--- src/rtl/counter_sweep_ctrl.sv ---
// Triangle-sweep sequencer for a shared up/down counter.
// Ports: clk/rst, start/abort, limits, n_sweeps, cnt_in -> cnt_updown/cnt_rst, busy/done/err/sweep_cnt.
module counter_sweep_ctrl #(
  parameter int WIDTH = 8
) (
  input  logic             clk,
  input  logic             rst,
  input  logic             start,
  input  logic             abort,
  input  logic [WIDTH-1:0] lo_limit,
  input  logic [WIDTH-1:0] hi_limit,
  input  logic [7:0]       n_sweeps,
  input  logic [WIDTH-1:0] cnt_in,
  output logic             cnt_updown,
  output logic             cnt_rst,
  output logic             busy,
  output logic             done,
  output logic             err,
  output logic [7:0]       sweep_cnt
);

  typedef enum logic [1:0] {
    IDLE,
    UP,
    DOWN,
    DONE
  } state_t;

  localparam logic [WIDTH-1:0] ONE = WIDTH'(1);

  state_t           state;
  logic [WIDTH-1:0] lo_q;
  logic [WIDTH-1:0] hi_q;
  logic [WIDTH-1:0] exp_cnt;
  logic [7:0]       sweep_nxt;
  logic             mismatch;

  assign sweep_nxt = sweep_cnt + 8'd1;
  assign mismatch  = (cnt_in != exp_cnt);

  always_ff @(posedge clk) begin
    if (rst) begin
      state      <= IDLE;
      lo_q       <= '0;
      hi_q       <= '0;
      exp_cnt    <= '0;
      cnt_rst    <= 1'b1;
      cnt_updown <= 1'b1;
      busy       <= 1'b0;
      done       <= 1'b0;
      err        <= 1'b0;
      sweep_cnt  <= '0;
    end else begin
      done <= 1'b0;
      // Shadow of the counter: follows the controls it
      // saw on this edge.
      if (cnt_rst)
        exp_cnt <= '0;
      else if (cnt_updown)
        exp_cnt <= exp_cnt + ONE;
      else
        exp_cnt <= exp_cnt - ONE;

      unique case (state)
        IDLE: begin
          if (start && !abort) begin
            if (lo_limit < hi_limit) begin
              lo_q       <= lo_limit;
              hi_q       <= hi_limit;
              sweep_cnt  <= '0;
              err        <= 1'b0;
              cnt_rst    <= 1'b0;
              cnt_updown <= 1'b1;
              busy       <= 1'b1;
              state      <= UP;
            end else begin
              err <= 1'b1;
            end
          end
        end
        UP: begin
          if (abort || mismatch) begin
            if (!abort) err <= 1'b1;
            cnt_rst    <= 1'b1;
            cnt_updown <= 1'b1;
            busy       <= 1'b0;
            state      <= IDLE;
          end else if (cnt_in == hi_q - ONE) begin
            // Reverse one early: the counter acts
            // a cycle after us, so it peaks at hi.
            cnt_updown <= 1'b0;
            state      <= DOWN;
          end
        end
        DOWN: begin
          if (abort || mismatch) begin
            if (!abort) err <= 1'b1;
            cnt_rst    <= 1'b1;
            cnt_updown <= 1'b1;
            busy       <= 1'b0;
            state      <= IDLE;
          end else if (cnt_in == lo_q + ONE) begin
            sweep_cnt <= sweep_nxt;
            if (n_sweeps != 8'd0 &&
                sweep_nxt == n_sweeps) begin
              cnt_rst <= 1'b1;
              done    <= 1'b1;
              state   <= DONE;
            end else begin
              cnt_updown <= 1'b1;
              state      <= UP;
            end
          end
        end
        DONE: begin
          cnt_rst    <= 1'b1;
          cnt_updown <= 1'b1;
          busy       <= 1'b0;
          state      <= IDLE;
        end
      endcase
    end
  end

endmodule

--- config.mk ---
export PLATFORM = asap7
export DESIGN_NAME = counter_sweep_ctrl
export DESIGN_NICKNAME = d
export VERILOG_FILES = /design/src/rtl/counter_sweep_ctrl.sv
export SDC_FILE = /design/constraint.sdc
export NUM_CORES = 1
export LEC_CHECK = 0
export BUFFER_PORTS_ARGS = -buffer_cell BUFx2_ASAP7_75t_R
export CAP_MARGIN = 20
export CORE_UTILIZATION = 35
export CORNER = TC
export CTS_CLUSTER_DIAMETER = 20
export DETAILED_ROUTE_END_ITERATION = 7
export GPL_TIMING_DRIVEN = 0
export PLACE_DENSITY_LB_ADDON = 0.1
export SLEW_MARGIN = 20
export SYNTH_ARGS = -nofsm -noshare
export SYNTH_HDL_FRONTEND = slang
export SYNTH_SLANG_ARGS = --single-unit
--- constraint.sdc ---
# times in ps, capacitances in fF
create_clock -name clk -period 475 [get_ports clk]
set_input_delay 0 -clock clk [delete_from_list [all_inputs] [get_ports clk]]
set_output_delay 0 -clock clk [all_outputs]
set_load 1 [all_outputs]
==> results of run 1 <==
==> cells in the final DEF (no fill, tap or decap), types with 13 or more instances in the layout <==
cell | synthesis | routed
OA211x2 | 20 | 20
NAND2x1 | 23 | 23
AO21x1 | 13 | 13
XNOR2x2 | 24 | 24
AND3x1 | 16 | 16
DFFHQNx1 | 39 | 39
OR3x1 | 17 | 17
INVx1 | 36 | 36
BUFx2 | 10 | 91
==> layer usage <==
| layer | routed length [µm] | up-vias |
|---|---|---|
| M1 | - | 1304 |
| M2 | 395 | 1736 |
| M3 | 429 | 135 |
| M4 | 49 | 29 |
| M5 | 22 | 0 |
| M6 | 0 | 0 |
| M7 | 0 | - |
==> logic make-up after synthesis <==
group,count (synthesis)
adders and majority gates,4
AOI/OAI and AO/OA,76
xor gates and xnor gates,36
DFF,39
and+or+nand+nor,116
buffers and inverters,50
==> synth_stat cells (3+ instances only) <==
| cell | n |
|---|---|
| AO21x1 | 13 |
| OR2x2 | 7 |
| INVx1 | 36 |
| NOR3x1 | 10 |
| FAx1 | 3 |
| NOR2x1 | 8 |
| OR3x1 | 17 |
| OR4x1 | 5 |
| AND3x1 | 16 |
| AND4x1 | 6 |
| NAND3x1 | 5 |
| BUFx2 | 10 |
| XOR2x2 | 10 |
| AOI21x1 | 3 |
| OA21x2 | 10 |
| NAND2x1 | 23 |
| AND2x2 | 10 |
| OAI21x1 | 7 |
| OA211x2 | 20 |
| DFFHQNx1 | 39 |
| AO32x1 | 7 |
| XNOR2x2 | 24 |
| AO22x1 | 4 |
| OR5x1 | 4 |
==> final timing paths <==
kind | endpoint | slack (ps) | depth (start not counted)
setup / recovery | exp_cnt[6]$_SDFF_PP0_ | 101 | 11
hold reg to reg | busy$_SDFFE_PP0P_ | 64 | 3
hold / removal | err$_SDFFE_PP0P_ | 6 | 4
setup reg to reg | exp_cnt[6]$_SDFF_PP0_ | 101 | 11
==> worst max-delay path, delay by kind of cell, from the launching register on <==
kind | cells | cell delay [ps]
AOI/OAI and AO/OA | 1 | 23
buffers and inverters | 4 | 101
xor gates and xnor gates | 1 | 29
and+or+nand+nor | 2 | 39
DFF | 1 | 72
adders and majority gates | 3 | 95
==> state kept, by name (all words and copies together), names as in the netlist <==
register	count
exp_cnt	8
busy	1
hi_q	8
done	1
sweep_cnt	8
cnt_updown	1
cnt_rst	1
err	1
lo_q	8
state	2
==> final cells by class <==
| class | instances | area (µm²) |
|---|---|---|
| Multi-Input combinational cell | 232 | 27.5 |
| Tap cell | 80 | 2.33 |
| Fill cell | 645 | 66.4 |
| Clock inverter | 1 | 0.0729 |
| Buffer | 14 | 1.20 |
| Clock buffer | 7 | 0.831 |
| Timing Repair Buffer | 81 | 5.90 |
| Sequential cell | 39 | 11.4 |
| Inverter | 36 | 1.57 |
==> power by group <==
part           leakage [µW]  switching (µW)  internal, µW
logic                0.0326            51.7          62.0
clock network       0.00112            34.2          32.6
registers           0.00861            11.2           112
total                0.0423            97.0           206
==> what timing repair did <==
| item | 4_1_cts | 5_1_grt |
|---|---|---|
| hold buffers | 35 | 0 |
| endpoints found under the hold margin | 23 | 0 |
| endpoints found under the setup margin | 0 | 0 |
==> metrics by stage <==
stage               worst slack, ps  std cells  power (µW)
global route                   83.9        490         313
detailed placement              103        447         236
floorplan                       129        321         216
CTS                            98.8        490         304
finish                          101        490         303
global placement                103        447         236
==> results by group, run 1 <==
Outcome
  – Status: finished, final reports clean

Route
  – Initial DRC Count: 54
  – Vias per cell: 6.54
  – Routed WL per cell: 1.83 µm
  – Drt drc: 0
  – WL final: 896 µm
  – Pre-antenna DRT Iters: 4
  – DR vias: 3204
  – ANT nets after route: 0

Place
  – Cell Area, Placed: 47.4 µm²
  – Placer congestion estimate: 0.537
  – Number of port buffers: 46
  – Detailed Place HPWL: 710 µm

Flow run
  – Maxcap violations: 0

Setup path
  – Element type at the critical path start: flip-flop
  – Arr. time, crit path: 420 ps
  – Endpoint class of the critical path: flip-flop
  – CP Launch Point: cnt_updown$_SDFFE_PP1P_
  – Top cell by count, worst path: INVx1
  – CP Cell Sequence: INVx1 -> FAx1 -> INVx1 -> FAx1 -> INVx1 -> FAx1 -> INVx1 -> AND4x1 -> AO21x1 -> XNOR2x2 -> AND2x2
  – WS Path Type: flip-flop to flip-flop
  – Slowest CP cell: DFFHQNx1
  – Reg-to-reg critical path startpoint: cnt_updown$_SDFFE_PP1P_
  – CP max stage delay: 72 ps
  – CP Max Fanout: 5
  – CP Data Required Time: 521 ps

Finish
  – Synthesis-to-finish area growth: 21.9%
  – Share of cells above drive strength 1: 0.478
  – Antenna diodes: 0
  – Final #Nets: 448
  – Final Util: 0.434
  – Final Instance Area: 50.8 µm²

Power
  – Peak supply drop: 0.00212 V
  – Pwr/cell area: 5960 nW/µm²
  – Leak: 0.0423 µW

Clocking
  – TritonCTS clock tree: done
  – Htree depth: 2
  – # Post-CTS Setup Buffers: 0
  – CTS Root Cell: BUFx4
  – CTS Buf Count: 5
  – Bufs on Longest Clock Path: 2
  – Clock sinks: 39
  – Worst-Skew Late Latency: 58 ps
  – Clock transition at path regs: 27 ps
  – Post-cts resize count: 0

Synthesis
  – Synth Register Bits: 39
  – FFs w/ async S/R, synth: 0
  – Sequential share of the synthesized area: 0.273
  – Yosys top cell by area: DFFHQNx1
  – Synthesized area per cell: 0.130 µm²
  – Main combinational cell family by area after synthesis: simple AND/OR/NAND/NOR gates
  – Synth Flop Type: DFFHQNx1
  – Synth warnings: 1
  – Post-synthesis xor/xnor area fraction: 0.139
  – Synthesized net count: 360
  – Adder-Cell Fraction of Synth Area: 0.0182
  – Ranking of synthesized cells by area: DFFHQNx1 27%, XNOR2x2 9.2%, OA211x2 5.6%, NAND2x1 4.8%, NOR3x1 3.8%
  – Post-synthesis compound-gate area fraction: 0.223
  – Synth Cell Area: 41.7 µm²
  – Number of distinct library cells after synthesis: 41
  – Post-synth top area share: 0.273
  – Simple-gate share of the synthesized area: 0.280
  – Cells after Synth: 321

Floorplanning
  – Rows: 40
  – Top-Level Pins: 49
  – Initial Util: 0.356
  – Core area: 117 µm²
  – Total die area: 167 µm²
  – Die X: 12.9 µm
  – Die Span Y: 12.9 µm

STA
  – Final Setup Violations: 0
  – Clock Skew: 4.31 ps
  – Slew HR: 0.770
  – Fin crit period: 374 ps
  – Worst hold margin: 6.00 ps
  – Max-slew violations: 0
  – TNS Setup: 0 ps
  – Final hold violation count: 0
  – Peak Freq: 2670 MHz
  – Period utilisation layout: 0.787
  – Worst-margin pin slew: 73.5 ps
  – RSZ-0062 raised after global routing: false

Global routing
  – Global-route wire length before repair: 1420 µm
  – Gr busiest metal: M2
  – Global routing usage on M4: 0.0178
  – M2 GRT Util: 0.158
  – M3 Track Usage GR: 0.133
  – Vias in the first global route: 3080
  – Pin count of the biggest net entering global routing: 13
  – GRT Total Usage: 0.0662
  – Total grt overflow: 0

Worst hold path
  – Min-delay worst type: input pin to flip-flop
  – Hold Crit Start: start
(Power assumes the default switching activity.)
==> run 2: changes to the inputs <==
- clock period: 475 -> 345 ps (I/O delays scaled with it)
==> results by group, run 2 (same netlist as run 1, synthesis figures left out) <==
Outcome
  – Status: finished, final reports clean

Route
  – ANT nets after route: 0
  – WL final: 952 µm
  – Initial DRC Count: 70
  – Routed WL per cell: 1.86 µm
  – Drt drc: 0
  – Pre-antenna DRT Iters: 4
  – DR vias: 3318
  – Vias per cell: 6.49

Power
  – Pwr/cell area: 7860 nW/µm²
  – Leak: 0.0460 µW
  – Peak supply drop: 0.00378 V
  – Tot Pwr: 413 µW

Global routing
  – Pin count of the biggest net entering global routing: 13
  – Global-route wire length before repair: 1480 µm
  – Total grt overflow: 0
  – Vias in the first global route: 3200
  – GRT Total Usage: 0.0702

Finish
  – Commonest non-fill, non-tap cell in the layout: BUFx2
  – Most frequent cells in the layout: 92 x BUFx2, 38 x DFFHQNx1, 35 x INVx1, 24 x XNOR2x2
  – Antenna diodes: 0
  – Share of cells above drive strength 1: 0.510
  – Final #Nets: 469
  – Synthesis-to-finish area growth: 26.1%
  – Final Instance Area: 52.6 µm²

Place
  – Pre-CTS setup slack: -20.5 ps
  – Placer congestion estimate: 0.533
  – Cell Area, Placed: 47.4 µm²
  – Detailed Place HPWL: 726 µm
  – Number of port buffers: 46

STA
  – Max-slew violations: 0
  – Clock Skew: 3.17 ps
  – Period utilisation layout: 0.976
  – Final Setup Violations: 0
  – Fin crit period: 337 ps
  – Worst-margin pin slew: 60.6 ps
  – Slew HR: 0.811
  – RSZ-0062 raised after global routing: false
  – Worst hold margin: 6.97 ps
  – Final hold violation count: 0
  – Peak Freq: 2970 MHz
  – Post-route worst setup slack: 8.18 ps

Clocking
  – Clock transition at path regs: 24 ps
  – TritonCTS clock tree: done
  – CTS Buf Count: 5
  – Htree depth: 2
  – Clock sinks: 39
  – Worst-Skew Late Latency: 57 ps
  – Bufs on Longest Clock Path: 2
  – CTS Root Cell: BUFx4

Setup path
  – Element type at the critical path start: flip-flop
  – CP Max Fanout: 8
  – CP bufs+invs: 2
  – CP Cell Sequence: BUFx6f -> BUFx3 -> OR4x1 -> XNOR2x2 -> AO221x1 -> OR4x2 -> OA21x2 -> AO21x1 -> AO32x1
  – Arr. time, crit path: 391 ps
  – Endpoint class of the critical path: flip-flop
  – Crit-path leading delay family: compound AO/OA/AOI/OAI gates
  – CP max stage delay: 55 ps
  – WS Path Type: flip-flop to flip-flop
  – CP Data Required Time: 400 ps
  – Slowest CP cell: DFFHQNx1

Worst hold path
  – Min-delay worst type: input pin to flip-flop

Flow run
  – Maxcap violations: 0

Floorplanning
  – Total die area: 167 µm²
  – Rows: 40
  – Die Span Y: 12.9 µm
  – Die X: 12.9 µm
  – Top-Level Pins: 49
  – Core area: 117 µm²
  – Initial Util: 0.356
[run 2: power by group]
group | switching [µW] | total, µW | internal, µW
logic | 75.8 | 168 | 92.0
registers | 13.1 | 167 | 154
clock network | 47.3 | 78.9 | 31.5
[run 2: worst paths after layout]
check,from,end,slack (ps),depth (start not counted)
hold reg to reg,busy$_SDFFE_PP0P_,busy$_SDFFE_PP0P_,65,3
setup / recovery,lo_q[0]$_SDFFE_PP0P_,sweep_cnt[1]$_SDFFE_PP0P_,8,9
setup reg to reg,lo_q[0]$_SDFFE_PP0P_,sweep_cnt[1]$_SDFFE_PP0P_,8,9
hold / removal,hi_limit[2],hi_q[2]$_SDFFE_PP0P_,7,4
[run 2: final cells by class]
class	count	area, µm²
repair buffers	104	7.98
clock buffers	6	0.583
clock inverters	2	0.146
plain buffers	12	0.962
multi-input cells	232	27.6
fillers	653	64.6
flip-flops and latches	39	11.4
well taps	80	2.33
inverters	36	1.59
[run 2: through the flow]
stage | TNS [ps] | cells | util
2_1_floorplan | 0 | 321 | -
3_3_place_gp | -133 | 447 | 0.404
3_5_place_dp | -138 | 447 | 0.404
4_1_cts | -0.152 | 505 | 0.445
5_1_grt | 0 | 511 | 0.449
6_report | 0 | 511 | 0.449
[run 2: what timing repair did]
item	4_1_cts	5_1_grt
hold buffers	35	0
endpoints found under the hold margin	24	0
endpoints found under the setup margin	9	10
setup buffers	15	8
pin swaps	12	3
gates resized for setup	3	0
[run 2: layer usage]
metal  wire length [µm]  up-vias  GRT usage
M4                   55       33     0.0207
M1                    -     1346          -
M5                   30        0     0.0204
M6                    0        0          0
M7                    0        -          0
M3                  458      130      0.140
M2                  407     1809      0.162
[run 2: worst min-delay path: stages]
cell and delay [ps]:
BUFx2 15, BUFx2 18, BUFx2 17, OA211x2 30
==> run 3: changes to the inputs <==
- ABC_AREA: unset -> 1
==> results by group, run 3 <==
Flow run
  – Maxcap violations: 0

Synthesis
  – Main combinational cell family by area after synthesis: simple AND/OR/NAND/NOR gates
  – FFs w/ async S/R, synth: 0
  – Cells after Synth: 411
  – Simple-gate share of the synthesized area: 0.300
  – Yosys top cell by area: DFFHQNx1
  – Sequential share of the synthesized area: 0.233
  – Ranking of synthesized cells by area: DFFHQNx1 23%, XOR2x2 10%, NOR2x1 8.8%, NAND2x1 7.9%, OAI21x1 5.7%
  – Adder-Cell Fraction of Synth Area: 0.0206
  – Post-synthesis xor/xnor area fraction: 0.158
  – Synthesized area per cell: 0.119 µm²
  – Synth Register Bits: 39
  – Synth Cell Area: 48.8 µm²
  – Synth Flop Type: DFFHQNx1
  – Post-synth top cells: 63 x INVx1, 49 x NOR2x1, 44 x NAND2x1, 39 x DFFHQNx1, 31 x XOR2x2
  – Number of distinct library cells after synthesis: 34
  – Cell with the most instances after synthesis: INVx1
  – Synth warnings: 1
  – Synthesized net count: 450
  – Post-synth top area share: 0.233
  – Post-synthesis compound-gate area fraction: 0.204

Route
  – Drt drc: 0
  – Vias per cell: 5.81
  – DR vias: 3546
  – Pre-antenna DRT Iters: 4
  – Initial DRC Count: 26
  – WL final: 988 µm
  – Routed WL per cell: 1.62 µm
  – ANT nets after route: 0

Clocking
  – Clock transition at path regs: 24 ps
  – TritonCTS clock tree: done
  – Clock sinks: 39
  – Bufs on Longest Clock Path: 2
  – Htree depth: 2
  – CTS Root Cell: BUFx4
  – CTS Buf Count: 5
  – Worst-Skew Late Latency: 57 ps

STA
  – Max-slew violations: 0
  – Worst hold margin: 1.67 ps
  – Clock Skew: 2.39 ps
  – Slew HR: 0.763
  – TNS Setup: 0 ps
  – RSZ-0062 raised after global routing: true
  – Fin crit period: 333 ps
  – Period utilisation layout: 0.965
  – Worst-margin pin slew: 75.7 ps
  – Peak Freq: 3000 MHz
  – Final Setup Violations: 0
  – Final hold violation count: 0

Floorplanning
  – Initial Util: 0.357
  – Top-Level Pins: 49
  – Rows: 43
  – Core area: 137 µm²
  – Die X: 13.8 µm
  – Die Span Y: 13.8 µm
  – Total die area: 191 µm²

Global routing
  – Total grt overflow: 0
  – Vias in the first global route: 3449
  – Global-route wire length before repair: 1590 µm
  – GRT Total Usage: 0.0652
  – Pin count of the biggest net entering global routing: 12

Worst hold path
  – Hold depth: 4
  – Min-delay worst type: input pin to flip-flop

Setup path
  – CP bufs+invs: 3
  – CP Max Fanout: 6
  – Endpoint class of the critical path: flip-flop
  – Crit-path leading delay family: simple AND/OR/NAND/NOR gates
  – CP Data Required Time: 391 ps
  – Slowest CP cell: DFFHQNx1
  – WS Path Type: flip-flop to flip-flop
  – R2R cell count: 11
  – Levels on crit path: 11
  – CP max stage delay: 65 ps
  – Element type at the critical path start: flip-flop
  – Arr. time, crit path: 379 ps
  – CP Cell Sequence: XNOR2x2 -> INVx1 -> AND3x1 -> INVx1 -> OR2x2 -> NOR2x1 -> NAND2x2 -> NAND2x2 -> BUFx6f -> OAI21x1 -> AOI21x1

Place
  – Detailed Place HPWL: 784 µm
  – Placer congestion estimate: 0.542
  – Number of port buffers: 45

Finish
  – Commonest non-fill, non-tap cell in the layout: BUFx2
  – Antenna diodes: 0
  – Final #Nets: 562
  – Synthesis-to-finish area growth: 23.7%
  – Most frequent cells in the layout: 97 x BUFx2, 61 x INVx1, 49 x NOR2x1, 43 x NAND2x1, 37 x DFFHQNx1
  – Share of cells above drive strength 1: 0.437

Power
  – Leak: 0.0521 µW
  – Pwr/cell area: 8400 nW/µm²
  – Peak supply drop: 0.00247 V

Outcome
  – Status: finished, final reports clean
-- run 3: cell types whose count changed after synthesis, moves of 8 or more --
| cell | change |
|---|---|
| OAI21x1 | +17 |
| AOI21x1 | +18 |
| NAND2x1 | +21 |
| OA21x2 | +11 |
| INVx1 | +27 |
| NOR2x1 | +41 |
| XOR2x2 | +21 |
| XNOR2x2 | -8 |
| OA211x2 | -16 |
-- run 3: metrics by stage --
stage,power [µW],cell area (µm²),utilization,worst slack (ps),instances
3_5_place_dp,402,54.6,0.400,-25.3,542
3_3_place_gp,401,54.6,0.400,-22.9,542
6_report,507,60.3,0.442,12.1,610
5_1_grt,527,60.3,0.442,-5.35,610
4_1_cts,500,58.6,0.429,1.52,592
2_1_floorplan,368,48.8,-,-4.49,411
-- run 3: cell families after synthesis --
logic type,after synthesis
fa+ha+maj,6
buf+inv,78
simple gates,150
compound gates,90
xor+xnor,48
flops,39
-- run 3: layer usage --
| layer | GRT usage | vias up | routed length, µm | part of all wire |
|---|---|---|---|---|
| M7 | 0 | - | 0 | 0 |
| M6 | 0 | 0 | 0 | 0 |
| M5 | 0.0224 | 0 | 37 | 0.037 |
| M4 | 0.0194 | 34 | 56 | 0.057 |
| M3 | 0.125 | 123 | 455 | 0.46 |
| M2 | 0.152 | 1876 | 439 | 0.44 |
| M1 | - | 1513 | - | - |
-- run 3: layout make-up --
type	instances	area (µm²)
Fill cell	753	76.3
Multi-Input combinational cell	294	33.4
Sequential cell	39	11.4
Timing Repair Buffer	105	7.99
Inverter	64	2.87
Tap cell	86	2.51
Buffer	14	1.33
Clock buffer	8	0.860
-- run 3: final timing paths --
kind,slack [ps],start,endpoint
min,2,hi_limit[6],hi_q[6]$_SDFFE_PP0P_
max,12,exp_cnt[6]$_SDFF_PP0_,sweep_cnt[5]$_SDFFE_PP0P_
min reg2reg,63,err$_SDFFE_PP0P_,err$_SDFFE_PP0P_
max reg2reg,12,exp_cnt[6]$_SDFF_PP0_,sweep_cnt[5]$_SDFFE_PP0P_
-- run 3: timing repair --
item / 4_1_cts / 5_1_grt
gates cloned: 0 / 1
setup buffers: 2 / 17
setup endpoints to repair: 3 / 11
pin swaps: 0 / 13
hold buffers: 40 / 0
endpoints found under the hold margin: 25 / 0
gates resized for setup: 1 / 8
-- run 3: where the power goes --
part | internal (µW) | switching, µW | total, µW
Combinational | 124 | 120 | 244
Sequential | 158 | 14.4 | 172
Clock | 44.0 | 46.5 | 90.6
-- run 3: worst register-to-register path, stage delays in order, from the launching register on --
cell and delay [ps]:
DFFHQNx1 65, XNOR2x2 41, INVx1 14, AND3x1 26, INVx1 8, OR2x2 27
NOR2x1 39, NAND2x2 20, NAND2x2 26, BUFx6f 28, OAI21x1 12, AOI21x1 15
